==> config.mk <==
export PLATFORM = ihp-sg13g2
export DESIGN_NAME = ntt_job_scheduler_flat
export DESIGN_NICKNAME = d
export VERILOG_FILES = /design/src/rtl/ntt_sched_pkg.sv /design/src/rtl/ntt_job_scheduler_if.sv /design/src/rtl/ntt_rr_arbiter.sv /design/src/rtl/ntt_job_scheduler.sv /design/src/flat_wrapper.sv
export SDC_FILE = /design/constraint.sdc
export NUM_CORES = 1
export LEC_CHECK = 0
export CAP_MARGIN = 20
export CORE_AREA = 20 20 182 185
export DETAILED_ROUTE_END_ITERATION = 10
export DIE_AREA = 0 0 202 205
export DONT_BUFFER_PORTS = 1
export PLACE_DENSITY_LB_ADDON = 0.08
export SLEW_MARGIN = 20
export SYNTH_ARGS = -nofsm -noshare
export SYNTH_HDL_FRONTEND = slang
export SYNTH_SLANG_ARGS = --single-unit
==> constraint.sdc <==
create_clock -name clk -period 3.23 [get_ports clk]
set_clock_uncertainty 0.1 [all_clocks]
set_input_delay 0 -clock clk [delete_from_list [all_inputs] [get_ports clk]]
set_output_delay 0 -clock clk [all_outputs]
set_load 0.05 [all_outputs]
==> src/rtl/ntt_sched_pkg.sv <==
// Shared definitions for the NTT job scheduler.
//   sched_state_e : scheduler FSM states
//   owner_t       : index of the requester that owns the core
//   calc_addrw()  : core address width derived from log2 of polynomial length
package ntt_sched_pkg;

  typedef enum logic [1:0] {
    StIdle,
    StStart,
    StRun,
    StCool
  } sched_state_e;

  localparam int unsigned OwnerW = 1;
  typedef logic [OwnerW-1:0] owner_t;

  // The core addresses at least 512 words, plus one bank-select bit.
  function automatic int unsigned calc_addrw(input int unsigned logn);
    return ((logn < 9) ? 9 : logn) + 1;
  endfunction

endpackage

==> src/rtl/ntt_job_scheduler_if.sv <==
// Bundle between the scheduler, the two polynomial-memory clients and the NTT core.
//   master : scheduler view (drives grant/done/err/busy, memory and core control)
//   slave  : environment view (requesters, memories and core)
interface ntt_job_scheduler_if
  import ntt_sched_pkg::*;
#(
  parameter int unsigned LOGQ  = 64,
  parameter int unsigned ADDRW = calc_addrw(12)
);
  // Requester side
  logic [1:0]        req;
  logic [1:0]        req_intt;
  logic [2*LOGQ-1:0] req_q;
  logic [1:0]        grant;
  logic [1:0]        done;
  logic [1:0]        err;
  logic              busy;
  // Polynomial memories
  logic [ADDRW-1:0]  mem_read_address;
  logic [2*LOGQ-1:0] mem_read_data;
  logic [ADDRW-1:0]  mem_write_address;
  logic [LOGQ-1:0]   mem_write_data;
  logic [1:0]        mem_wea;
  // NTT core
  logic              core_start;
  logic              core_intt;
  logic [LOGQ-1:0]   core_q;
  logic [LOGQ-1:0]   core_data_in;
  logic [ADDRW-1:0]  core_read_address;
  logic [ADDRW-1:0]  core_write_address;
  logic              core_wea;
  logic [LOGQ-1:0]   core_data_out;
  logic              core_finish;

  modport master (
    input  req, req_intt, req_q, mem_read_data,
    input  core_read_address, core_write_address, core_wea, core_data_out, core_finish,
    output grant, done, err, busy,
    output mem_read_address, mem_write_address, mem_write_data, mem_wea,
    output core_start, core_intt, core_q, core_data_in
  );

  modport slave (
    output req, req_intt, req_q, mem_read_data,
    output core_read_address, core_write_address, core_wea, core_data_out, core_finish,
    input  grant, done, err, busy,
    input  mem_read_address, mem_write_address, mem_write_data, mem_wea,
    input  core_start, core_intt, core_q, core_data_in
  );

endinterface

==> src/rtl/ntt_rr_arbiter.sv <==
// Two-way round-robin arbiter with a last-served pointer.
//   clk_i, rst_ni : clock, asynchronous active-low reset
//   en_i          : arbitration allowed this cycle
//   req_i         : request vector
//   gnt_o         : one-hot winner (zero when disabled or no request)
//   update_o      : a grant was issued; pointer advances to the winner
module ntt_rr_arbiter (
  input  logic       clk_i,
  input  logic       rst_ni,
  input  logic       en_i,
  input  logic [1:0] req_i,
  output logic [1:0] gnt_o,
  output logic       update_o
);

  // 1 = requester 1 was served last, so requester 0 is preferred after reset.
  logic last_q, last_d;

  always_comb begin
    gnt_o = 2'b00;
    if (en_i) begin
      unique case (req_i)
        2'b01:   gnt_o = 2'b01;
        2'b10:   gnt_o = 2'b10;
        2'b11:   gnt_o = last_q ? 2'b01 : 2'b10;
        default: gnt_o = 2'b00;
      endcase
    end
  end

  assign update_o = |gnt_o;
  assign last_d   = update_o ? gnt_o[1] : last_q;

  always_ff @(posedge clk_i or negedge rst_ni) begin
    if (!rst_ni) begin
      last_q <= 1'b1;
    end else begin
      last_q <= last_d;
    end
  end

endmodule

==> src/rtl/ntt_job_scheduler.sv <==
// Shares one NTT core between two requesters, each owning a polynomial memory.
//   clk, rst : clock, asynchronous active-low reset
//   bus      : requester handshake (req/grant/done/err/busy), memory steering and
//              core control (start/mode/modulus/data/finish)
// A job runs IDLE -> START -> RUN -> COOL -> IDLE. Owner, mode and modulus are
// latched on the grant and stay frozen until the scheduler is idle again.
module ntt_job_scheduler
  import ntt_sched_pkg::*;
#(
  parameter int unsigned LOGQ      = 64,
  parameter int unsigned LOGN      = 12,
  parameter int unsigned ADDRW     = calc_addrw(LOGN),
  parameter int unsigned COOLDOWN  = 2,
  parameter int unsigned TIMEOUT_W = 20
) (
  input logic                 clk,
  input logic                 rst,
  ntt_job_scheduler_if.master bus
);

  localparam int unsigned CoolW = $clog2(COOLDOWN + 1);
  // Last RUN cycle before the watchdog reaches its all-ones maximum.
  localparam logic [TIMEOUT_W-1:0] WdLast = {{(TIMEOUT_W-1){1'b1}}, 1'b0};

  sched_state_e         state_q, state_d;
  owner_t               owner_q, owner_d;
  logic                 intt_q, intt_d;
  logic [LOGQ-1:0]      modq_q, modq_d;
  logic                 start_q, start_d;
  logic [1:0]           done_q, done_d;
  logic [1:0]           err_q, err_d;
  logic [TIMEOUT_W-1:0] wd_q, wd_d;
  logic [CoolW-1:0]     cool_q, cool_d;

  logic [1:0] arb_gnt;
  logic       arb_update;
  logic [1:0] wea;

  ntt_rr_arbiter u_arb (
    .clk_i    (clk),
    .rst_ni   (rst),
    .en_i     (state_q == StIdle),
    .req_i    (bus.req),
    .gnt_o    (arb_gnt),
    .update_o (arb_update)
  );

  always_comb begin
    state_d = state_q;
    owner_d = owner_q;
    intt_d  = intt_q;
    modq_d  = modq_q;
    start_d = start_q;
    done_d  = 2'b00;
    err_d   = 2'b00;
    wd_d    = wd_q;
    cool_d  = cool_q;
    unique case (state_q)
      StIdle: begin
        if (arb_update) begin
          state_d = StStart;
          owner_d = owner_t'(arb_gnt == 2'b10);
          intt_d  = arb_gnt[1] ? bus.req_intt[1] : bus.req_intt[0];
          modq_d  = arb_gnt[1] ? bus.req_q[2*LOGQ-1:LOGQ] : bus.req_q[LOGQ-1:0];
        end
      end
      StStart: begin
        state_d = StRun;
        start_d = 1'b1;
        wd_d    = '0;
      end
      StRun: begin
        // Finish takes priority over a coincident watchdog expiry.
        if (bus.core_finish) begin
          state_d         = StCool;
          start_d         = 1'b0;
          done_d[owner_q] = 1'b1;
          wd_d            = '0;
          cool_d          = '0;
        end else if (wd_q == WdLast) begin
          state_d        = StCool;
          start_d        = 1'b0;
          err_d[owner_q] = 1'b1;
          wd_d           = '0;
          cool_d         = '0;
        end else begin
          wd_d = wd_q + 1'b1;
        end
      end
      StCool: begin
        if (cool_q == CoolW'(COOLDOWN - 1)) begin
          state_d = StIdle;
          cool_d  = '0;
        end else begin
          cool_d = cool_q + 1'b1;
        end
      end
      default: state_d = StIdle;
    endcase
  end

  always_ff @(posedge clk or negedge rst) begin
    if (!rst) begin
      state_q <= StIdle;
      owner_q <= '0;
      intt_q  <= 1'b0;
      modq_q  <= '0;
      start_q <= 1'b0;
      done_q  <= 2'b00;
      err_q   <= 2'b00;
      wd_q    <= '0;
      cool_q  <= '0;
    end else begin
      state_q <= state_d;
      owner_q <= owner_d;
      intt_q  <= intt_d;
      modq_q  <= modq_d;
      start_q <= start_d;
      done_q  <= done_d;
      err_q   <= err_d;
      wd_q    <= wd_d;
      cool_q  <= cool_d;
    end
  end

  // Writes stay open through COOL: the core may retire trailing writes after finish.
  always_comb begin
    wea = 2'b00;
    if (state_q != StIdle) begin
      wea[owner_q] = bus.core_wea;
    end
  end

  assign bus.grant = ((state_q == StStart) || (state_q == StRun)) ?
                     (owner_q[0] ? 2'b10 : 2'b01) : 2'b00;
  assign bus.done  = done_q;
  assign bus.err   = err_q;
  assign bus.busy  = (state_q != StIdle);

  assign bus.core_start = start_q;
  assign bus.core_intt  = intt_q;
  assign bus.core_q     = modq_q;

  assign bus.mem_read_address  = ADDRW'(bus.core_read_address);
  assign bus.core_data_in      = owner_q[0] ? bus.mem_read_data[2*LOGQ-1:LOGQ]
                                            : bus.mem_read_data[LOGQ-1:0];
  assign bus.mem_write_address = bus.core_write_address;
  assign bus.mem_write_data    = bus.core_data_out;
  assign bus.mem_wea           = wea;

endmodule

==> src/flat_wrapper.sv <==
// flat-port wrapper written by rule: the top's interface ports become plain ports
module ntt_job_scheduler_flat import ntt_sched_pkg::*;
#(
  parameter int unsigned LOGQ      = 64,
  parameter int unsigned LOGN      = 12,
  parameter int unsigned ADDRW     = calc_addrw(LOGN),
  parameter int unsigned COOLDOWN  = 2,
  parameter int unsigned TIMEOUT_W = 20
)
  (clk, rst, bus_req, bus_req_intt, bus_req_q, bus_mem_read_data, bus_core_read_address, bus_core_write_address, bus_core_wea, bus_core_data_out, bus_core_finish, bus_grant, bus_done, bus_err, bus_busy, bus_mem_read_address, bus_mem_write_address, bus_mem_write_data, bus_mem_wea, bus_core_start, bus_core_intt, bus_core_q, bus_core_data_in);
  ntt_job_scheduler_if #(.LOGQ(LOGQ), .ADDRW(ADDRW)) bus_i ();
  input logic clk;
  input logic rst;
  input wire logic [$bits(bus_i.req)-1:0] bus_req;
  input wire logic [$bits(bus_i.req_intt)-1:0] bus_req_intt;
  input wire logic [$bits(bus_i.req_q)-1:0] bus_req_q;
  input wire logic [$bits(bus_i.mem_read_data)-1:0] bus_mem_read_data;
  input wire logic [$bits(bus_i.core_read_address)-1:0] bus_core_read_address;
  input wire logic [$bits(bus_i.core_write_address)-1:0] bus_core_write_address;
  input wire logic [$bits(bus_i.core_wea)-1:0] bus_core_wea;
  input wire logic [$bits(bus_i.core_data_out)-1:0] bus_core_data_out;
  input wire logic [$bits(bus_i.core_finish)-1:0] bus_core_finish;
  output wire logic [$bits(bus_i.grant)-1:0] bus_grant;
  output wire logic [$bits(bus_i.done)-1:0] bus_done;
  output wire logic [$bits(bus_i.err)-1:0] bus_err;
  output wire logic [$bits(bus_i.busy)-1:0] bus_busy;
  output wire logic [$bits(bus_i.mem_read_address)-1:0] bus_mem_read_address;
  output wire logic [$bits(bus_i.mem_write_address)-1:0] bus_mem_write_address;
  output wire logic [$bits(bus_i.mem_write_data)-1:0] bus_mem_write_data;
  output wire logic [$bits(bus_i.mem_wea)-1:0] bus_mem_wea;
  output wire logic [$bits(bus_i.core_start)-1:0] bus_core_start;
  output wire logic [$bits(bus_i.core_intt)-1:0] bus_core_intt;
  output wire logic [$bits(bus_i.core_q)-1:0] bus_core_q;
  output wire logic [$bits(bus_i.core_data_in)-1:0] bus_core_data_in;
  assign bus_i.req = bus_req;
  assign bus_i.req_intt = bus_req_intt;
  assign bus_i.req_q = bus_req_q;
  assign bus_i.mem_read_data = bus_mem_read_data;
  assign bus_i.core_read_address = bus_core_read_address;
  assign bus_i.core_write_address = bus_core_write_address;
  assign bus_i.core_wea = bus_core_wea;
  assign bus_i.core_data_out = bus_core_data_out;
  assign bus_i.core_finish = bus_core_finish;
  assign bus_grant = bus_i.grant;
  assign bus_done = bus_i.done;
  assign bus_err = bus_i.err;
  assign bus_busy = bus_i.busy;
  assign bus_mem_read_address = bus_i.mem_read_address;
  assign bus_mem_write_address = bus_i.mem_write_address;
  assign bus_mem_write_data = bus_i.mem_write_data;
  assign bus_mem_wea = bus_i.mem_wea;
  assign bus_core_start = bus_i.core_start;
  assign bus_core_intt = bus_i.core_intt;
  assign bus_core_q = bus_i.core_q;
  assign bus_core_data_in = bus_i.core_data_in;
  ntt_job_scheduler #(.LOGQ(LOGQ), .LOGN(LOGN), .ADDRW(ADDRW), .COOLDOWN(COOLDOWN), .TIMEOUT_W(TIMEOUT_W)) u_core (.clk(clk), .rst(rst), .bus(bus_i));
endmodule
# [Word-level counts from Yosys, hierarchy flattened]
# Index checks and enable logic that the tools add are counted.
# W data, S select, Z words.
[classes] bitwise=1 reduce_logical=11 eq_ne=12 magnitude_cmp=2 addsub=2 mux=31
[op_table] op="$mux W64" count=2
[op_table] op="$mux W20" count=2
[op_table] op="$pmux W20 S2" count=1
[op_table] op="$mux W2" count=17
[op_table] op="$add A20 B1 Y20 const B" count=1
[op_table] op="$eq A20 B20 Y1 const B" count=1
[op_table] op="$eq A2 B2 Y1 const B" count=5
[op_table] op="$pmux W2 S4" count=1
[op_table] op="$eq A2 B1 Y1 const B" count=3
[op_table] op="$pmux W2 S3" count=1
[op_table] op="$reduce_and A2 Y1" count=3
[op_table] op="$reduce_bool A2 Y1" count=3
[op_table] op="$mux W1" count=4
[op_table] op="$ne A2 B1 Y1 const B" count=2
[op_table] op="$pmux W2 S2" count=1
[op_table] op="$ne A3 B2 Y1 const B" count=1
[op_table] op="$reduce_and A3 Y1" count=1
[op_table] op="$add A2 B1 Y2 const B" count=1
[op_table] op="$and A2 B2 Y2" count=1
[op_table] op="$logic_not A2 Y1" count=1
[op_table] op="$lt A1 B2 Y1 const B" count=1
[op_table] op="$pmux W1 S2" count=1
[op_table] op="$reduce_or A2 Y1" count=1
[op_table] op="$demux W1 S1" count=1
[op_table] op="other kinds (3)" count=3
[totals] output_inout_bits=229 reg_bits=96 input_bits=354 wordCells=69

# [Longest topological paths before layout]
[logic_depth] word_depth=7 depth_mapped=8 mapped_depth_nobuf=5

# [Modules after synthesis]
# Synthesis repeated with hierarchy kept, for this count alone.
[unflattened] cells_unflattened=696 hier_area_um2=10588.8
[modules_own_cells] module="ntt_job_scheduler" seq_area_each_um2=4653.9 cells_each=686 instances=1 area_each_um2=10458.2
[modules_own_cells] module="ntt_rr_arbiter" seq_area_each_um2=49.0 cells_each=10 instances=1 area_each_um2=130.6

# [Least setup slack after synthesis]
# Ideal clock, no wire load.
[synth_path] kind="register to register" from="register u_core.wd_q[5]" to="register u_core.wd_q[18]" period_less_slack_ps=1285 n_path_buf=1 setup_ps=119 path_stages_with_launch=7 path_slack_ps=1945 required_time_ps=3011 t_arrival_ps=1066 path_cell_list="dfrbpq_1 > nand4_1 > nor4_2 > buf_8 > nand4_1 > a21o_1 > a21o_1"
[synth_via] elab_chain_len=4 elab_cells_between_ends=5 cone_classes="add/sub (1); eq/ne (1); mux (3)"
[synth_lines] element="start, declared" line="ntt_job_scheduler.sv:32" text="logic [TIMEOUT_W-1:0] wd_q, wd_d;"
[synth_lines] element="start signal, assigned" line="ntt_job_scheduler.sv:121" text="wd_q <= wd_d;"
[synth_lines] element="$add A20 B1 Y20 or $eq A20 B20 Y1 (tied branches)" line="ntt_job_scheduler.sv:87, ntt_job_scheduler.sv:80"
[synth_lines] element="$mux W20 *" line="ntt_job_scheduler.sv:80" text="end else if (wd_q == WdLast) begin"
[synth_lines] element="$mux W20 *" line="ntt_job_scheduler.sv:74" text="if (bus.core_finish) begin"
[synth_lines] element="$pmux W20 S2 *" line="ntt_job_scheduler.sv:58" text="unique case (state_q)"
# Mark *: on every way between the ends. The rest lies on a longest branch, timed or not.
# A chain may end at the register's enable or synchronous reset.

# [Worst setup path after layout]
[layout_path] from="register u_core.state_q[1]" to="register u_core.modq_q[57] (netlist: u_core.bus.core_q[57])"
[layout_via] elab_chain_len=4 elab_cells_between_ends=5 cone_classes="mux (2); reduce/logical (3)"
[layout_lines] element="start, declared" line="ntt_job_scheduler.sv:25" text="sched_state_e state_q, state_d;"
[layout_lines] element="start signal, assigned" line="ntt_job_scheduler.sv:104" text="state_q <= StIdle;"
[layout_lines] element="start signal, assigned" line="ntt_job_scheduler.sv:114" text="state_q <= state_d;"
[layout_lines] element="$logic_not A2 Y1 *" line="ntt_job_scheduler.sv:42, ntt_job_scheduler.sv:58"
[layout_lines] element="$mux W2" line="ntt_rr_arbiter.sv:21" text="if (en_i) begin"
[layout_lines] element="$reduce_or A2 Y1" line="ntt_rr_arbiter.sv:31" text="assign update_o = |gnt_o;"
[layout_lines] element="$reduce_and A2 Y1 (no line)"
[layout_lines] element="end signal, assigned" line="ntt_job_scheduler.sv:117" text="modq_q <= modq_d;"
[layout_lines] element="end, declared" line="ntt_job_scheduler.sv:28" text="logic [LOGQ-1:0] modq_q, modq_d;"
# Marks and branches as above.

==> summary.txt <==
==================================================================================================
Status                                                                                finished with violations
Failing checks                                                                        fanout limit
Number of H-tree levels                                                                          4
Area share of the largest cell type after synthesis                                          45.7%
Sw frac                                                                                      38.5%
Sequential share of power                                                                    48.9%
Part of the power in combinational logic                                                     33.7%
Slack of the critical path                                                                0.914 ns
Measured slew at the worst slew-check pin                                                 0.482 ns
DRC                                                                                              0
Summed instance area of the synthesized netlist                                         10,300 um2
Layout Nets                                                                                  1,217
Slew headroom                                                                                80.8%
# placed instances                                                                             603
Final-report setup violation count                                                               0
Count of buffers added by post-CTS timing repair for setup                                       0
Setup_tns                                                                                     0 ns
Post-synthesis instance total                                                                  683
Cell taking the most area after synthesis                                                 dfrbpq_1
Number of distinct standard cells referenced by the synthesized netlist                         29
DP Wirelength                                                                            26,400 um
Number of synthesis warnings                                                                     1
Synthesized Nets                                                                             1,037
Post-placement setup slack                                                                 1.33 ns
Path category of the worst min-delay check                                                  in2reg
Endpoint arrival time on the critical path                                                 2.40 ns
Vias in the first global route                                                               5,105
Number of DRC markers after the initial detailed-route iteration                               424
Overall die height                                                                          205 um
Fraction of the cycle the final worst path needs                                             71.7%
Max capacitance violation total                                                                  0
Placer Congestion                                                                            0.793
P_sw                                                                                     0.00241 W
Proportion of layout cells with a drive suffix above 1                                       2.32%
Bufs on Longest Clock Path                                                                       2
Cell-internal power                                                                      0.00385 W
Die area                                                                                41,400 um2
Relative contribution of the clock network to total power                                    17.4%
Clock insertion delay at the later pin of the skew report                                  0.30 ns
Count of non-filler cells in the finished layout                                               861
Clock tree from TritonCTS                                                                    built
Tapcells inserted                                                                                0
Area added between synthesis and finish                                                      37.5%
Antenna violations before repair                                                                 0
Sequential element share of the synthesized area                                             45.7%
Lkg Pwr                                                                                     865 nW
GRT Residual Overflow                                                                            0
Clock Sink Count                                                                                96
IO Port Bufs                                                                                     0
Root cell of the clock tree                                                                  buf_8
Power Density                                                                           442 nW/um2
Category of the critical setup timing path                                                 reg2reg
Library cell with the highest instance count after synthesis                                 buf_1
Time the worst path needs with I/O delays and setup                                        2.32 ns
CP Capture Type                                                                               flop
CP startpoint kind                                                                            flop
Post-cts repair resize count                                                                     0
Data required time at the worst endpoint                                                   3.31 ns
Num rows                                                                                        42
Slew Viols, Final                                                                                0
Routed via count                                                                             5,784
CTS hold repair buffers                                                                        126
Fmax                                                                                       432 MHz
Clock transition time at the flip-flop clock pins of the worst setup and hold paths        0.03 ns
Total I/O pin count                                                                            583
Starting Density                                                                             40.1%
Top fanout value on the critical path                                                            8
Wire length of the first global-routing pass                                             44,800 um
Total CTS buffers                                                                               17
Top cells by area in the synthesized netlist                                          dfrbpq_1, mux2_1, buf_1
Setup repair after global routing missed its margin                                          false
Peak supply drop                                                                          0.0236 V
Avg Vias per Cell                                                                             6.72
Most frequent cells after synthesis                                                   buf_1, dfrbpq_1, o21ai_1
Count of nets left with antenna violations after detail routing                                  0
Hold violation total from the final report                                                       0
Routed wire length per instance                                                            48.3 um
Pin count of the biggest net entering global routing                                            97
Number of max-fanout violations in the final report                                              1
Detailed-router iteration count before antenna repair                                            4
Global router's overall resource usage                                                       10.0%
Most instantiated flip-flop cell in the synthesis netlist                                 dfrbpq_1
Die boundary width                                                                          202 um
N_diodes                                                                                         0
Detailed-route wire length                                                               41,600 um
Synth Area per Inst                                                                       15.1 um2
FF+latch count, synth                                                                           96
CORE AREA                                                                               25,700 um2
==================================================================================================
==> stage by stage <==
stage          util [%]  area (um2)  hold WS [ns]  total power (W)
3_5_place_dp       37.5        9620       -0.0998          0.00454
2_1_floorplan         -       10300      -0.00599          0.00429
5_1_grt            55.1       14200        0.0483          0.00650
6_report           55.1       14200        0.0301          0.00626
3_3_place_gp       37.5        9620       -0.0998          0.00453
4_1_cts            48.4       12400        -0.205          0.00608
==> critical path, stage by stage (launching register included) <==
cell,delay [ns]
dfrbpq_1,0.18
nor2_1,0.14
inv_1,0.26
nor2_1,0.41
buf_1,0.24
buf_1,0.22
a21oi_1,0.11
o21ai_1,0.12
dlygate4sd3_1,0.41
==> cells in the final DEF (no fill, tap or decap), types with 14 or more instances in the layout <==
cell type      count
dlygate4sd3_1    224
dfrbpq_1          96
o21ai_1           76
buf_1             73
nand2_1           67
mux2_1            64
nor2_1            62
a21oi_1           61
inv_1             29
a22oi_1           16
buf_16            16
nor2b_1           14
==> routing by layer <==
layer	wire length (um)	track usage, %	vias to the layer above
Metal5	87	0	-
Metal4	2330	1.02	10
Metal3	18500	16.1	266
Metal2	20600	24.0	2861
Metal1	-	-	2647
==> power groups by stage <==
stage / Sequential, W / Clock [W] / Combinational [W]
detailed placement: 0.00308 / 0 / 0.00147
finish: 0.00306 / 0.00109 / 0.00211
CTS: 0.00308 / 0.00111 / 0.00188
global placement: 0.00309 / 0 / 0.00144
global route: 0.00311 / 0.00116 / 0.00223
floorplan: 0.00293 / 0 / 0.00136
==> state kept, by name, indices dropped and copies added (netlist names) <==
| register | count |
|---|---|
| u_core.bus.done | 2 |
| u_core.wd_q | 20 |
| u_core.u_arb.last_q | 1 |
| u_core.bus.core_intt | 1 |
| u_core.bus.core_start | 1 |
| u_core.bus.core_q | 64 |
| u_core.bus.err | 2 |
| u_core.state_q | 2 |
| u_core.owner_q | 1 |
| u_core.cool_q | 2 |
==> path summary, 6_finish.rpt <==
path	depth (start not counted)	startpoint	endpoint	slack, ns
worst max-delay path	8	u_core.state_q[1]$_DFFE_PN0P_	u_core.bus.core_q[57]$_DFFE_PN0P_	0.91
worst min-delay path	4	bus_req[1]	u_core.bus.core_q[24]$_DFFE_PN0P_	0.03
worst max register to register	8	u_core.state_q[1]$_DFFE_PN0P_	u_core.bus.core_q[57]$_DFFE_PN0P_	0.91
worst min register to register	2	u_core.cool_q[1]$_DFFE_PN0P_	u_core.cool_q[1]$_DFFE_PN0P_	0.17
max in group asynchronous	5	rst	u_core.bus.core_q[62]$_DFFE_PN0P_	1.99
min in group asynchronous	3	rst	u_core.wd_q[18]$_DFFE_PN0P_	0.42
==> cell type report <==
type	count	area (um2)
clock buffer	17	749
fill	1295	11500
inverter	29	158
multi-input combinational	422	4360
sequential	96	4700
timing repair buffer	297	4190
==> cell families (layout without fill, tap and decap cells) <==
kind of cell    after synthesis  count (layout)  share of synthesized area (%)
compound gates              159             159                           14.5
xor+xnor                     11              11                           1.55
buf+inv                     165             343                           12.0
flops                        96              96                           45.7
mux                          64              64                           11.3
simple gates                188             188                           15.0
No activity file was read; power rests on OpenSTA's default activity.
